<file path="config.mk">
export PLATFORM = asap7
export DESIGN_NAME = change_dispenser
export DESIGN_NICKNAME = d
export VERILOG_FILES = /design/src/rtl/change_disp_pkg.sv /design/src/rtl/change_fifo.sv /design/src/rtl/change_dispenser.sv
export SDC_FILE = /design/constraint.sdc
export NUM_CORES = 1
export LEC_CHECK = 0
export BUFFER_PORTS_ARGS = -buffer_cell BUFx2_ASAP7_75t_R
export CORE_UTILIZATION = 50
export CORNER = TC
export DETAILED_ROUTE_END_ITERATION = 16
export PLACE_DENSITY_LB_ADDON = 0.15
export SLEW_MARGIN = 40
export SYNTH_ARGS = -nofsm -noshare
export SYNTH_HDL_FRONTEND = slang
export SYNTH_SLANG_ARGS = --single-unit
export TNS_END_PERCENT = 30
</file>
<file path="constraint.sdc">
# times in ps, capacitances in fF
create_clock -name i_clk -period 312 [get_ports i_clk]
set_input_delay 46.8 -clock i_clk [delete_from_list [all_inputs] [get_ports i_clk]]
set_output_delay 46.8 -clock i_clk [all_outputs]
set_load 5 [all_outputs]
</file>
<file path="src/rtl/change_disp_pkg.sv">
// Shared types and helpers for the change dispenser.
package change_disp_pkg;

  // Width of the nickel code coming from the vending controller
  localparam int unsigned CHANGE_W = 3;
  localparam int unsigned DEFAULT_MAX_CHANGE = 4;

  typedef enum logic [2:0] {
    StIdle,
    StSoda,
    StEject,
    StWaitAck,
    StFault
  } state_e;

  // Limit an incoming nickel count to the largest amount the chute may pay out
  function automatic logic [CHANGE_W-1:0] clamp_change(input logic [CHANGE_W-1:0] change,
                                                       input int unsigned max_change);
    if (32'(change) > max_change) begin
      return CHANGE_W'(max_change);
    end
    return change;
  endfunction

endpackage

</file>
<file path="src/rtl/change_fifo.sv">
// Synchronous FIFO for queued vend requests. First-word-fall-through read.
// Push while full is accepted when a pop happens in the same cycle.
module change_fifo #(
  parameter int unsigned DEPTH = 4,
  parameter int unsigned WIDTH = 3
) (
  input  logic             clk_i,
  input  logic             rst_i,
  input  logic             push_i,
  input  logic [WIDTH-1:0] wdata_i,
  input  logic             pop_i,
  output logic [WIDTH-1:0] rdata_o,
  output logic             full_o,
  output logic             empty_o
);

  localparam int unsigned PTR_W = (DEPTH > 1) ? $clog2(DEPTH) : 1;

  logic [WIDTH-1:0] mem_q [DEPTH];
  logic [PTR_W-1:0] wr_ptr_q, rd_ptr_q;
  logic [PTR_W:0]   count_q;
  logic             do_push, do_pop;

  // Accept/advance decisions
  always_comb begin
    full_o  = (count_q == (PTR_W + 1)'(DEPTH));
    empty_o = (count_q == '0);
    do_pop  = pop_i && !empty_o;
    do_push = push_i && (!full_o || do_pop);
    rdata_o = mem_q[rd_ptr_q];
  end

  // Storage array, no reset needed since occupancy is tracked by count_q
  always_ff @(posedge clk_i) begin
    if (do_push) begin
      mem_q[wr_ptr_q] <= wdata_i;
    end
  end

  // Pointers and occupancy
  always_ff @(posedge clk_i) begin
    if (rst_i) begin
      wr_ptr_q <= '0;
      rd_ptr_q <= '0;
      count_q  <= '0;
    end else begin
      if (do_push) wr_ptr_q <= wr_ptr_q + PTR_W'(1);
      if (do_pop)  rd_ptr_q <= rd_ptr_q + PTR_W'(1);
      if (do_push && !do_pop) begin
        count_q <= count_q + (PTR_W + 1)'(1);
      end else if (do_pop && !do_push) begin
        count_q <= count_q - (PTR_W + 1)'(1);
      end
    end
  end

endmodule

</file>
<file path="src/rtl/change_dispenser.sv">
// Actuator stage after the vending controller: queues vends, pulses the soda motor, then
// ejects owed nickels one by one, each confirmed by the chute sensor with a timeout.
// Build option: define CHANGE_DISP_RETRY_EN to re-eject a nickel once after its first timeout.
module change_dispenser
  import change_disp_pkg::*;
#(
  parameter int unsigned FIFO_DEPTH  = 4,
  parameter int unsigned MAX_CHANGE  = DEFAULT_MAX_CHANGE,
  parameter int unsigned SODA_PULSE  = 8,
  parameter int unsigned EJECT_PULSE = 4,
  parameter int unsigned ACK_TIMEOUT = 256
) (
  input  logic                i_clk,
  input  logic                i_rst,
  input  logic                i_vend,
  input  logic [CHANGE_W-1:0] i_change,
  input  logic                i_coin_sense,
  input  logic                i_fault_clr,
  output logic                o_soda_motor,
  output logic                o_nickel_eject,
  output logic                o_nickel_done,
  output logic                o_busy,
  output logic                o_full,
  output logic                o_drop,
  output logic                o_fault
);

  localparam int unsigned REM_W     = $clog2(MAX_CHANGE + 1);
  localparam int unsigned PULSE_MAX = (SODA_PULSE > EJECT_PULSE) ? SODA_PULSE : EJECT_PULSE;
  localparam int unsigned TIMER_MAX = (PULSE_MAX > ACK_TIMEOUT) ? PULSE_MAX : ACK_TIMEOUT;
  localparam int unsigned TIMER_W   = (TIMER_MAX > 2) ? $clog2(TIMER_MAX) : 1;

  localparam logic [TIMER_W-1:0] SODA_LAST  = TIMER_W'(SODA_PULSE - 1);
  localparam logic [TIMER_W-1:0] EJECT_LAST = TIMER_W'(EJECT_PULSE - 1);
  localparam logic [TIMER_W-1:0] ACK_LAST   = TIMER_W'(ACK_TIMEOUT - 1);

  state_e               state_q, state_d;
  logic [REM_W-1:0]     rem_q, rem_d;
  logic [TIMER_W-1:0]   timer_q, timer_d, timer_inc;
  logic                 ack_seen_q, ack_seen_d;
  logic                 retry_q, retry_d;
  logic                 done_q, done_d;
  logic                 drop_q;

  logic                 fifo_push, fifo_pop, fifo_full, fifo_empty;
  logic [CHANGE_W-1:0]  fifo_wdata, fifo_rdata;

  change_fifo #(
    .DEPTH (FIFO_DEPTH),
    .WIDTH (CHANGE_W)
  ) u_fifo (
    .clk_i   (i_clk),
    .rst_i   (i_rst),
    .push_i  (fifo_push),
    .wdata_i (fifo_wdata),
    .pop_i   (fifo_pop),
    .rdata_o (fifo_rdata),
    .full_o  (fifo_full),
    .empty_o (fifo_empty)
  );

  // Request intake: the FIFO itself refuses a push when full with no pop
  always_comb begin
    fifo_push  = i_vend;
    fifo_wdata = clamp_change(i_change, MAX_CHANGE);
    timer_inc  = (timer_q == '1) ? timer_q : timer_q + TIMER_W'(1);
  end

  // Next-state logic for the vend sequencer
  always_comb begin
    state_d    = state_q;
    rem_d      = rem_q;
    timer_d    = timer_inc;
    ack_seen_d = ack_seen_q;
    retry_d    = retry_q;
    done_d     = 1'b0;
    fifo_pop   = 1'b0;

    unique case (state_q)
      StIdle: begin
        timer_d    = '0;
        ack_seen_d = 1'b0;
        retry_d    = 1'b0;
        if (!fifo_empty) begin
          fifo_pop = 1'b1;
          rem_d    = REM_W'(fifo_rdata);
          state_d  = StSoda;
        end
      end

      StSoda: begin
        ack_seen_d = 1'b0;
        if (timer_q == SODA_LAST) begin
          timer_d = '0;
          state_d = (rem_q == '0) ? StIdle : StEject;
        end
      end

      StEject: begin
        // A fast sensor can report the coin before the solenoid pulse ends
        if (i_coin_sense) ack_seen_d = 1'b1;
        if (timer_q == EJECT_LAST) begin
          timer_d = '0;
          state_d = StWaitAck;
        end
      end

      StWaitAck: begin
        if (ack_seen_q || i_coin_sense) begin
          done_d     = 1'b1;
          rem_d      = rem_q - REM_W'(1);
          ack_seen_d = 1'b0;
          retry_d    = 1'b0;
          timer_d    = '0;
          state_d    = (rem_q == REM_W'(1)) ? StIdle : StEject;
        end else if (timer_q == ACK_LAST) begin
          timer_d = '0;
`ifdef CHANGE_DISP_RETRY_EN
          if (!retry_q) begin
            retry_d = 1'b1;
            state_d = StEject;
          end else begin
            state_d = StFault;
          end
`else
          state_d = StFault;
`endif
        end
      end

      StFault: begin
        timer_d    = '0;
        ack_seen_d = 1'b0;
        if (i_fault_clr) begin
          // Abandon whatever is still owed on the stuck vend
          rem_d   = '0;
          retry_d = 1'b0;
          state_d = StIdle;
        end
      end

      default: state_d = StIdle;
    endcase
  end

  // State and datapath registers
  always_ff @(posedge i_clk) begin
    if (i_rst) begin
      state_q    <= StIdle;
      rem_q      <= '0;
      timer_q    <= '0;
      ack_seen_q <= 1'b0;
      retry_q    <= 1'b0;
      done_q     <= 1'b0;
      drop_q     <= 1'b0;
    end else begin
      state_q    <= state_d;
      rem_q      <= rem_d;
      timer_q    <= timer_d;
      ack_seen_q <= ack_seen_d;
      retry_q    <= retry_d;
      done_q     <= done_d;
      drop_q     <= i_vend && fifo_full && !fifo_pop;
    end
  end

  // Drives decoded from the registered state
  always_comb begin
    o_soda_motor   = (state_q == StSoda);
    o_nickel_eject = (state_q == StEject);
    o_fault        = (state_q == StFault);
    o_nickel_done  = done_q;
    o_drop         = drop_q;
    o_full         = fifo_full;
    o_busy         = (state_q != StIdle) || !fifo_empty;
  end

endmodule
</file>
**Word level (Yosys, flattened, before mapping)**

Memories as Yosys holds them, arrays and structs flattened. A register that Yosys moved wholly into a read port is not among the register bits.
Cells that the tools add are included.

- Register bits: 24
- RAM bits: 12
- Word-level logic and storage cells: 94
- Memories: 1

- $add $sub $neg: 6
- $lt $le $gt $ge: 1
- Eq/ne operators: 16
- Multiplexer cells: 33
- Bitwise operators: 1
- Reductions and logical operators: 27

Memories:

| memory | depth | width | rd ports | clocked after Yosys merged registers in | wr ports | line | RTL |
|---|---|---|---|---|---|---|---|
| u_fifo.mem_q | 4 | 3 | 1 | 1 | 1 | change_fifo.sv:19 | `logic [WIDTH-1:0] mem_q [DEPTH];` |

Operators with widths:

| kind | count |
|---|---|
| 8-bit two-way mux | 5 |
| 3-bit two-way mux | 12 |
| 8-bit case mux with 4 select lines | 1 |
| 3-bit case mux with 5 select lines | 1 |
| 3-bit logical NOT | 3 |
| 3-bit case mux with 3 select lines | 1 |
| 3-bit nonzero test | 3 |
| 8-bit by 1-bit adder with 8-bit output (second input constant) | 1 |
| 8-bit by 2-bit == test with 1-bit output (second input constant) | 1 |
| 8-bit by 3-bit == test with 1-bit output (second input constant) | 1 |
| 8-bit == test (second input constant) | 1 |
| 1-bit two-way mux | 8 |
| 2-bit two-way mux | 4 |
| 2-bit inequality test (second input constant) | 4 |
| 3-bit by 1-bit == test with 1-bit output (second input constant) | 2 |
| 3-bit by 2-bit == test with 1-bit output (second input constant) | 2 |
| 3-bit == test (second input constant) | 2 |
| 1-bit logical AND | 6 |
| 3-bit by 1-bit subtractor with 3-bit output (second input constant) | 2 |
| 1-bit logical NOT | 5 |
| 5-bit AND reduction | 1 |
| 2-bit by 1-bit adder with 2-bit output (second input constant) | 2 |
| 2-bit by 1-bit inequality test with 1-bit output (second input constant) | 2 |
| 4-bit AND reduction | 1 |
| 10 further kinds | 13 |

**Longest topological paths before layout**

Gate-level depths: netlist of run 1.

- Depth after elaboration: 10
- Gate-level depth with buffers: 8

**Cells and area by module**

From an unflattened synthesis of run 1, not the netlist that was laid out.

- Cell total of the unflattened synthesis: 256
- Area total of the unflattened synthesis: 31.551 µm²

By module, submodules not included:

| module | instances | cells each | area each (µm²) |
|---|---|---|---|
| change_fifo | 1 | 127 | 16.242 |
| change_dispenser | 1 | 129 | 15.309 |

**Least setup slack after synthesis of run 1**

No wires, ideal clock.

- Path kind: register to register
- From: register state_q[2]
- To: register state_q[1]
- Data arrival time: 261.5 ps
- Slack: 30.2 ps
- Stages on the path, launching flop included: 8
- Clock period less this slack: 281.8 ps
- Cells stage by stage: DFFHQNx1 INVx2 OR5x1 OR2x2 OA211x2 BUFx6f OA211x2 NOR2x2

- Word-level cells in the longest chain between the ends: 3

Ends and longest elaborated chain:

| what | line | RTL |
|---|---|---|
| start, declared | change_dispenser.sv:37 | `state_e state_q, state_d;` |
| start signal, assigned | change_dispenser.sv:149 | `state_q <= StIdle;` |
| start signal, assigned | change_dispenser.sv:157 | `state_q <= state_d;` |
| 3-bit by 2-bit == test with 1-bit output, or another cell as far along | change_dispenser.sv:79 | `unique case (state_q)` |
| 3-bit inequality test (no source line), or another cell as far along | - |  |
| 5-bit AND reduction (no source line) | - |  |

Parallel ways exist; a longest one is shown, timed or not.
A chain may end at the register's enable or synchronous reset.

**Worst setup path in the final report of run 1**

- From: register state_q[1]
- To: output port o_soda_motor

- Word-level cells in the longest chain between the ends: 1

Ends and longest elaborated chain:

| what | line | RTL |
|---|---|---|
| 3-bit by 1-bit == test with 1-bit output | change_dispenser.sv:169 | `o_soda_motor = (state_q == StSoda);` |
| end, declared | change_dispenser.sv:19 | `output logic o_soda_motor,` |

No other way between the ends.

==> impl_metrics.tcl, run 1 <==
set metrics [dict create \
    cp_slowest_cell "DFFHQNx1" \
    post_cts.repair.setup_buffers 0 \
    place_congestion 0.531 \
    finalWirelength_um 488 \
    synth_most_common_cell "DFFHQNx1" \
    util_after_layout_pct 58.3 \
    timing_max_transition_violations_final 0 \
    synth_sequential_area_ratio_pct 37.0 \
    place.detailed.hpwl_um 363 \
    nets 266 \
    initial_core_util_pct 51.7 \
    dp.cells 307 \
    timing.clock.skew_ps 5.24 \
    ys_warn_count 1 \
    clkLatencyLatePin_ps 55 \
    area_delta_synth_final_pct 12.8 \
    antenna_cells_inserted 0 \
    die_w_um 9.74 \
    port_buffers 14 \
    dpl-instance-area_um2 32.5 \
    clock_tree.root_cell "BUFx2" \
    highest-signal-layer "M5" \
    drt_first_iter_violations 35 \
    timing_worst_slew_pin_value_ps 97.3 \
    core-area_um2 58.0 \
    holdCritPathClass "in -> reg" \
    finalSetupViolCount 0 \
    crit_fanout 8 \
    route.antenna.remaining_nets 0 \
    setup_repair_after_global_routing_missed_its_margin "no" \
    final.fill_count 324 \
    mappedNetlistArea_um2 30.0 \
    clk_pin_slew_ps 41 \
    critical_path.startpoint_type "flop" \
    syn-mean-instance-area_um2 0.126 \
    wl_m4_um 27 \
    global_route_wire_length_before_repair_um 799 \
    power-per-cell-area_nw_per_um2 19700 \
    synth.top_cell.area_share_pct 37.0 \
    fraction_of_registers_with_async_set_or_reset_after_synthesis_pct 0 \
    globalRouteOverflowTotal 0 \
    clockBufferDepth 2 \
    final-instance-count-excl-fill 315 \
    ys_ff_latch 38 \
    max_freq_ghz 3.33 \
    hold_slack_ps 12.3 \
    wl_m2_um 211 \
    die-area_um2 94.9 \
    synth.lib_cells_used.distinct 33 \
    post_synth_most_frequent_cells "DFFHQNx1 (38), INVx1 (25), NAND2x1 (23)" \
    cellLeakagePower_nw 29.6 \
    timing.setup.critical_path_class "reg -> out" \
    m3_length_um 238 \
    hold_viol_final 0 \
    first_global_vias 1797 \
    cts_buffers 5 \
    placementRows 28 \
    post_syn_nets 246 \
    cts.htree.levels 2 \
    cts_sinks 38 \
    post-synth-top-area-cell "DFFHQNx1" \
    track_usage_pct 6.48 \
    fp.dieH_um 9.74 \
    via_count 1994 \
    endpoint_kind "primary output" \
    slew_headroom_pct 69.6 \
    avgRoutedWirePerCell_um 1.55 \
    detailedRoute.firstPassIterationCount 3 \
    hold_buffers 0 \
    fin_setup_tns_ps 0 \
    dominantRegCellSynth "DFFHQNx1" \
    stdcell_area_um2 33.8 \
    critical_path.max_stage_delay_ps 93 \
    worst_ep_arrival_time_ps 253 \
    maximum_number_of_pins_on_one_net_before_global_route_repair 14 \
    post_drt_via_cell_ratio 6.33 \
    layout-drive-gt1-share_pct 35.5 \
    boundaryPins 15 \
    peakVddDrop_mv 4.03 \
    top_cells_by_area_in_the_synthesized_netlist "DFFHQNx1 (37%), NAND2x1 (6.7%), AO21x1 (5.8%)" \
    crit_path_cell_trace "INVx4, OR3x1, INVx1, BUFx2" \
    min_period_over_period_pct 96.2 \
    max_cap_violations 0 \
    shortest_clock_period_the_worst_path_allows_after_layout_ps 300 \
    clock_tree_from_tritoncts "built" \
    result_of_the_run "completed" \
    drc 0 \
    post_synthesis_cells 238 \
    data_required_time_of_the_critical_path_ps 265 \
]
what timing repair did:
item | 4_1_cts | 5_1_grt
hold endpoints to repair | 0 | 0
gates resized for setup | 0 | 1
endpoints found under the setup margin | 0 | 1
layout by cell type (no fill, tap or decap), types with 5 or more instances in the layout:
master    synthesis  final
NAND2x1          23     23
XNOR2x2           5      5
OR2x2             5      5
OA211x2          12     12
AND4x1            6      6
BUFx2             4     19
AND2x2           13     13
OA21x2           14     14
INVx1            25     25
OR3x1             8      8
AND3x1            9      9
BUFx3             3      9
AO21x1           20     20
NOR2x1           18     18
DFFHQNx1         38     37
logic make-up after synthesis:
family / synth area share [%]
flops: 37.0
simple gates: 31.1
buf+inv: 7.74
compound gates: 21.0
xor+xnor: 3.21
final cells by class:
cell class / instances / area [µm²] / area share [%]
clock inverter: 1 / 0.0729 / 0.216
multi-input combinational: 162 / 16.6 / 49.0
clock buffer: 7 / 1.24 / 3.67
sequential: 38 / 11.1 / 32.8
tap: 56 / 1.63 / 4.83
inverter: 27 / 1.24 / 3.67
timing repair buffer: 24 / 1.95 / 5.78
worst max-delay path, delay by kind of cell (launching register included):
family                 cells  cell delay (ps)
buffers and inverters      3               62
and+or+nand+nor            1               43
DFF                        1               93
sequential cells by signal, summed over array words and instances (netlist names), named ones only:
signal,count
u_fifo.wr_ptr_q,2
rem_q,3
state_q,3
o_drop,1
u_fifo.rd_ptr_q,2
u_fifo.count_q,3
o_nickel_done,1
u_fifo.mem_q,12
timer_q,8
ack_seen_q,1
power by group:
group          total [mW]  leakage [nW]  internal [mW]  switching, mW
Clock               0.135          1.85         0.0810         0.0536
Combinational       0.290          19.2          0.151          0.139
Sequential          0.241          8.55          0.204         0.0365
Total               0.666          29.6          0.437          0.229
path summary, 6_finish.rpt:
kind                            cells after the start                            start                           end  slack (ps)
worst max register to register                      6          state_q[1]$_SDFFE_PP0P_       state_q[1]$_SDFFE_PP0P_          15
worst max-delay path                                4          state_q[1]$_SDFFE_PP0P_                  o_soda_motor          12
worst min register to register                      2  u_fifo.rd_ptr_q[0]$_SDFFE_PP0P_                          flop          60
worst min-delay path                                2                      i_change[2]  u_fifo.mem_q[1][2]$_DFFE_PP_          12
per-layer routing:
metal	track usage (%)	up-vias
M1	-	849
M2	15.1	1068
M3	12.1	64
M4	2.36	13
M5	2.02	0
M6	0	0
M7	0	-
through the flow:
stage	setup WS [ps]	total power, mW
6_report	11.8	0.666
4_1_cts	9.80	0.668
2_1_floorplan	30.2	0.516
3_3_place_gp	18.7	0.537
5_1_grt	0.896	0.686
3_5_place_dp	13.6	0.537
(Power assumes the default switching activity.)
==> inputs of run 2 (changes only) <==
ABC_AREA = 1   (was not set)
==> run 2 against run 1 <==
Against the previous run:
- clock skew grew 0.34 ps
- sequential share of layout area shrank 1.7 points
- register-to-register slack is essentially flat
- first-iteration DRC count shrank 46%
- non-clock buffer count shrank 5
- maximum frequency shrank 0.19%
- final cell count grew 9.2%
- clock power shrank 40%
- core utilization shrank 1.4 points
==> impl_metrics.tcl, run 2 <==
set metrics [dict create \
    crit_fanout 4 \
    antenna_cells_inserted 0 \
    placementRows 29 \
    drt_first_iter_violations 19 \
    timing.clock.skew_ps 5.58 \
    final-instance-count-excl-fill 344 \
    mappedNetlistArea_um2 32.3 \
    data_required_time_of_the_critical_path_ps 265 \
    registers.top_by_ff_count "u_fifo.mem_q" \
    most-common-layout-cells "NOR2x1 (38), INVx1 (37), DFFHQNx1 (37)" \
    final.fill_count 353 \
    shortest_clock_period_the_worst_path_allows_after_layout_ps 301 \
    post-synth-top-area-cell "DFFHQNx1" \
    layout-drive-gt1-share_pct 25.9 \
    timing.setup.critical_path_class "reg -> out" \
    place.detailed.hpwl_um 369 \
    min_period_over_period_pct 96.4 \
    post_synth_most_frequent_cells "DFFHQNx1 (38), NOR2x1 (38), INVx1 (37)" \
    maximum_number_of_pins_on_one_net_before_global_route_repair 13 \
    worst_ep_arrival_time_ps 254 \
    endpoint_kind "primary output" \
    core-area_um2 62.6 \
    global_route_wire_length_before_repair_um 796 \
    clockBufferDepth 2 \
    cellLeakagePower_nw 29.7 \
    area_delta_synth_final_pct 10.1 \
    number_of_flip_flops_in_the_largest_register 12 \
    cts_sinks 38 \
    cts.htree.levels 2 \
    detailedRoute.firstPassIterationCount 3 \
    post_syn_nets 274 \
    clock_tree_from_tritoncts "built" \
    ys_warn_count 1 \
    cts_buffers 5 \
    first_global_vias 1938 \
    synth.top_cell.area_share_pct 34.3 \
    hold_viol_final 0 \
    place_congestion 0.574 \
    post_drt_via_cell_ratio 5.78 \
    biggestRegsByFlops "u_fifo.mem_q (12), timer_q (8)" \
    clk_pin_slew_ps 36 \
    globalRouteOverflowTotal 0 \
    top_cells_by_area_in_the_synthesized_netlist "DFFHQNx1 (34%), NOR2x1 (10%), OAI21x1 (7.2%)" \
    max_freq_ghz 3.32 \
    syn-mean-instance-area_um2 0.122 \
    max_cap_violations 0 \
    dominantRegCellSynth "DFFHQNx1" \
    port_buffers 14 \
    initial_core_util_pct 51.7 \
    peakVddDrop_mv 4.07 \
    synth.lib_cells_used.distinct 25 \
    critical_path.startpoint_type "flop" \
    slew_headroom_pct 68.0 \
    layout.cells.most_common "NOR2x1" \
    fraction_of_registers_with_async_set_or_reset_after_synthesis_pct 0 \
    die_w_um 10.0 \
    setup_repair_after_global_routing_missed_its_margin "yes" \
    ys_ff_latch 38 \
    power-per-cell-area_nw_per_um2 18500 \
    fin_setup_tns_ps 0 \
    dp.cells 335 \
    synth_sequential_area_ratio_pct 34.3 \
    route.antenna.remaining_nets 0 \
    boundaryPins 15 \
    clock_tree.root_cell "BUFx2" \
    die-area_um2 101 \
    finalWirelength_um 458 \
    timing_worst_slew_pin_value_ps 102 \
    via_count 1988 \
    nets 293 \
    post_synthesis_cells 266 \
    holdCritPathClass "in -> reg" \
    fp.dieH_um 10.0 \
    clkLatencyLatePin_ps 53 \
    drc 0 \
    avgRoutedWirePerCell_um 1.33 \
    finalSetupViolCount 0 \
    result_of_the_run "completed" \
    track_usage_pct 6.09 \
    timing_max_transition_violations_final 0 \
]
-- run 2: per-stage QoR --
step	setup slack (ps)	hold WS [ps]	power, mW	util (%)	cell area [µm²]
floorplan	29.3	50.6	0.555	-	32.3
global placement	23.2	66.2	0.582	55.6	34.8
detailed placement	22.8	66.9	0.584	55.6	34.8
CTS	7.79	6.08	0.659	56.7	35.5
global route	-0.886	4.20	0.683	56.9	35.6
finish	11.2	9.27	0.657	56.9	35.6
-- run 2: cell families (layout without fill, tap and decap cells) --
logic type | after synthesis | in the layout | synth area share [%]
and+or+nand+nor | 111 | 111 | 35.0
AOI/OAI and AO/OA | 70 | 70 | 22.9
DFF | 38 | 38 | 34.3
xor gates and xnor gates | 1 | 1 | 0.496
buffers and inverters | 46 | 66 | 7.35
-- run 2: path summary, 6_finish.rpt --
kind         depth (start not counted)  slack, ps               startpoint               endpoint
max                                  4         11  state_q[0]$_SDFFE_PP0P_           o_soda_motor
min                                  2          9                   i_vend      o_drop$_SDFF_PP0_
max reg2reg                          8         15    timer_q[2]$_SDFF_PP0_  timer_q[5]$_SDFF_PP0_
min reg2reg                          2         66    rem_q[2]$_SDFFE_PP0P_  rem_q[2]$_SDFFE_PP0P_
-- run 2: worst max-delay path, stage by stage (launching register included) --
cell and delay [ps]:
DFFHQNx2 80, BUFx3 31, INVx1 15, AND3x1 39, BUFx2 35
-- run 2: area by class of cell --
class,instances,area [µm²],share of cell area (%)
timing repair buffer,19,1.46,4.09
sequential,38,11.1,31.2
multi-input combinational,182,18.9,53.0
inverter,39,1.78,5.00
tap,58,1.69,4.75
clock buffer,8,0.714,2.01
-- run 2: routing by layer --
layer,track usage (%),wire length (µm),vias up
M1,-,-,884
M2,13.0,190,1053
M3,12.8,237,34
M4,2.00,18,17
M5,1.70,11,0
M6,0,0,0
M7,0,0,-
-- run 2: timing repair --
item / CTS / global route
setup buffers: 0 / 1
hold endpoints to repair: 0 / 0
setup endpoints to repair: 0 / 3
resized for setup: 0 / 1
hold buffers: 0 / 0
-- run 2: report_power, final --
| part | internal [mW] | total (mW) | switching, mW |
|---|---|---|---|
| Clock | 0.0338 | 0.0806 | 0.0469 |
| Sequential | 0.212 | 0.248 | 0.0357 |
| Combinational | 0.136 | 0.329 | 0.193 |
==> inputs of run 3 (changes only) <==
CORE_UTILIZATION = 45   (was 50)
==> run 3 against run 2 <==
Against the previous run:
- die area increased by 8.9%
- sequential power about the same
- critical path depth did not move
- global-route usage down 0.49 points
- design area is the same
- via count up 2.7%
- clock power down 18%
- core utilization is 6.4 points lower
==> impl_metrics.tcl, run 3 (synthesis results as in run 2) <==
set metrics [dict create \
    slew_headroom_pct 70.7 \
    min_from "i_vend" \
    pre_cts_slack_ps 28.3 \
    stdcell_area_um2 35.6 \
    fin_setup_tns_ps 0 \
    area_delta_synth_final_pct 10.1 \
    setup_repair_after_global_routing_missed_its_margin "no" \
    power.share.combinational_pct 51.2 \
    detailedRoute.firstPassIterationCount 3 \
    finalWorstSetupSlack_ps 13.7 \
    place.detailed.hpwl_um 376 \
    antenna_cells_inserted 0 \
    top_usage_layer "M2" \
    clkLatencyLatePin_ps 53 \
    share_seq_of_total_power_pct 38.5 \
    place_congestion 0.536 \
    p_int_mw 0.370 \
    global_route_wire_length_before_repair_um 808 \
    switching_power_mw 0.273 \
    dp.cells 341 \
    registers.top_by_ff_count "u_fifo.mem_q" \
    util_after_layout_pct 50.5 \
    timing_worst_slew_pin_value_ps 93.9 \
    grt.m4_usage_pct 2.09 \
    shortest_clock_period_the_worst_path_allows_after_layout_ps 298 \
    boundaryPins 15 \
    critical_path.startpoint_type "flop" \
    core-area_um2 70.5 \
    report.power.total_mw 0.643 \
    critical_path.reg2reg.startpoint "timer_q[2]$_SDFF_PP0_" \
    cts_sinks 38 \
    biggestRegsByFlops "u_fifo.mem_q (12), timer_q (8)" \
    nets 294 \
    cts.htree.levels 2 \
    die-area_um2 110 \
    maximum_number_of_pins_on_one_net_before_global_route_repair 12 \
    layout-drive-gt1-share_pct 25.9 \
    cts_buffers 5 \
    port_buffers 14 \
    number_of_flip_flops_in_the_largest_register 12 \
    hold_viol_final 0 \
    global_route.usage.m2_pct 12.3 \
    track_usage_pct 5.61 \
    fp.dieH_um 10.5 \
    peakVddDrop_mv 3.69 \
    drc 0 \
    placementRows 31 \
    timing.clock.skew_ps 5.29 \
    max_cap_violations 0 \
    first_global_vias 1944 \
    post_cts.repair.setup_buffers 0 \
    power.switching_fraction_pct 42.4 \
    groute.layer.m3.usage_pct 10.8 \
    via_count 2042 \
    timing_max_transition_violations_final 0 \
    initial_core_util_pct 45.8 \
    cp-startpoint "state_q[0]$_SDFFE_PP0P_" \
    endpoint_kind "primary output" \
    dpl-instance-area_um2 35.1 \
    worst_ep_arrival_time_ps 251 \
    finalWirelength_um 464 \
    timing.setup.critical_path_class "reg -> out" \
    cts_resized 0 \
    most-common-layout-cells "NOR2x1 (38), DFFHQNx1 (38), INVx1 (37)" \
    cellLeakagePower_nw 29.5 \
    hold_buffers 0 \
    data_required_time_of_the_critical_path_ps 265 \
    drt_first_iter_violations 10 \
    holdCritPathClass "in -> reg" \
    max_freq_ghz 3.35 \
    post_drt_via_cell_ratio 5.87 \
    globalRouteOverflowTotal 0 \
    clock_power_share_pct 10.3 \
    clockBufferDepth 2 \
    final-instance-count-excl-fill 348 \
    clk_pin_slew_ps 34 \
    hold_slack_ps 7.34 \
    clock_tree_from_tritoncts "built" \
    crit_fanout 4 \
    clock_tree.root_cell "BUFx2" \
    route.antenna.remaining_nets 0 \
    avgRoutedWirePerCell_um 1.33 \
    die_w_um 10.5 \
    min_period_over_period_pct 95.6 \
    power-per-cell-area_nw_per_um2 18100 \
    result_of_the_run "completed" \
    finalSetupViolCount 0 \
]
[run 3: worst paths after layout]
path                                 to  cells past startpoint  slack (ps)
setup reg to reg  timer_q[5]$_SDFF_PP0_                      8          27
setup / recovery           o_soda_motor                      4          14
hold / removal        o_drop$_SDFF_PP0_                      2           7
hold reg to reg   rem_q[2]$_SDFFE_PP0P_                      2          66
[run 3: area by class of cell]
class | instances | area, µm²
fillers | 399 | 34.9
multi-input cells | 182 | 18.9
flip-flops and latches | 38 | 11.1
well taps | 62 | 1.81
inverters | 39 | 1.78
repair buffers | 20 | 1.55
clock buffers | 7 | 0.510
[run 3: power by group through the flow]
stage	Clock [mW]	Combinational (mW)	Sequential, mW
2_1_floorplan	0	0.307	0.247
3_3_place_gp	0	0.329	0.255
3_5_place_dp	0	0.331	0.255
4_1_cts	0.0680	0.332	0.248
5_1_grt	0.0719	0.346	0.250
6_report	0.0660	0.329	0.248
[run 3: worst max-delay path, cell delays in order (launching register included)]
cell	delay, ps
DFFHQNx1	78
BUFx3	33
INVx1	15
AND3x1	38
BUFx2	34
[run 3: routing by layer]
metal | vias to the layer above | routed length [µm]
M7 | - | 0
M6 | 0 | 0
M5 | 0 | 15
M4 | 16 | 25
M3 | 63 | 224
M2 | 1079 | 198
M1 | 884 | -
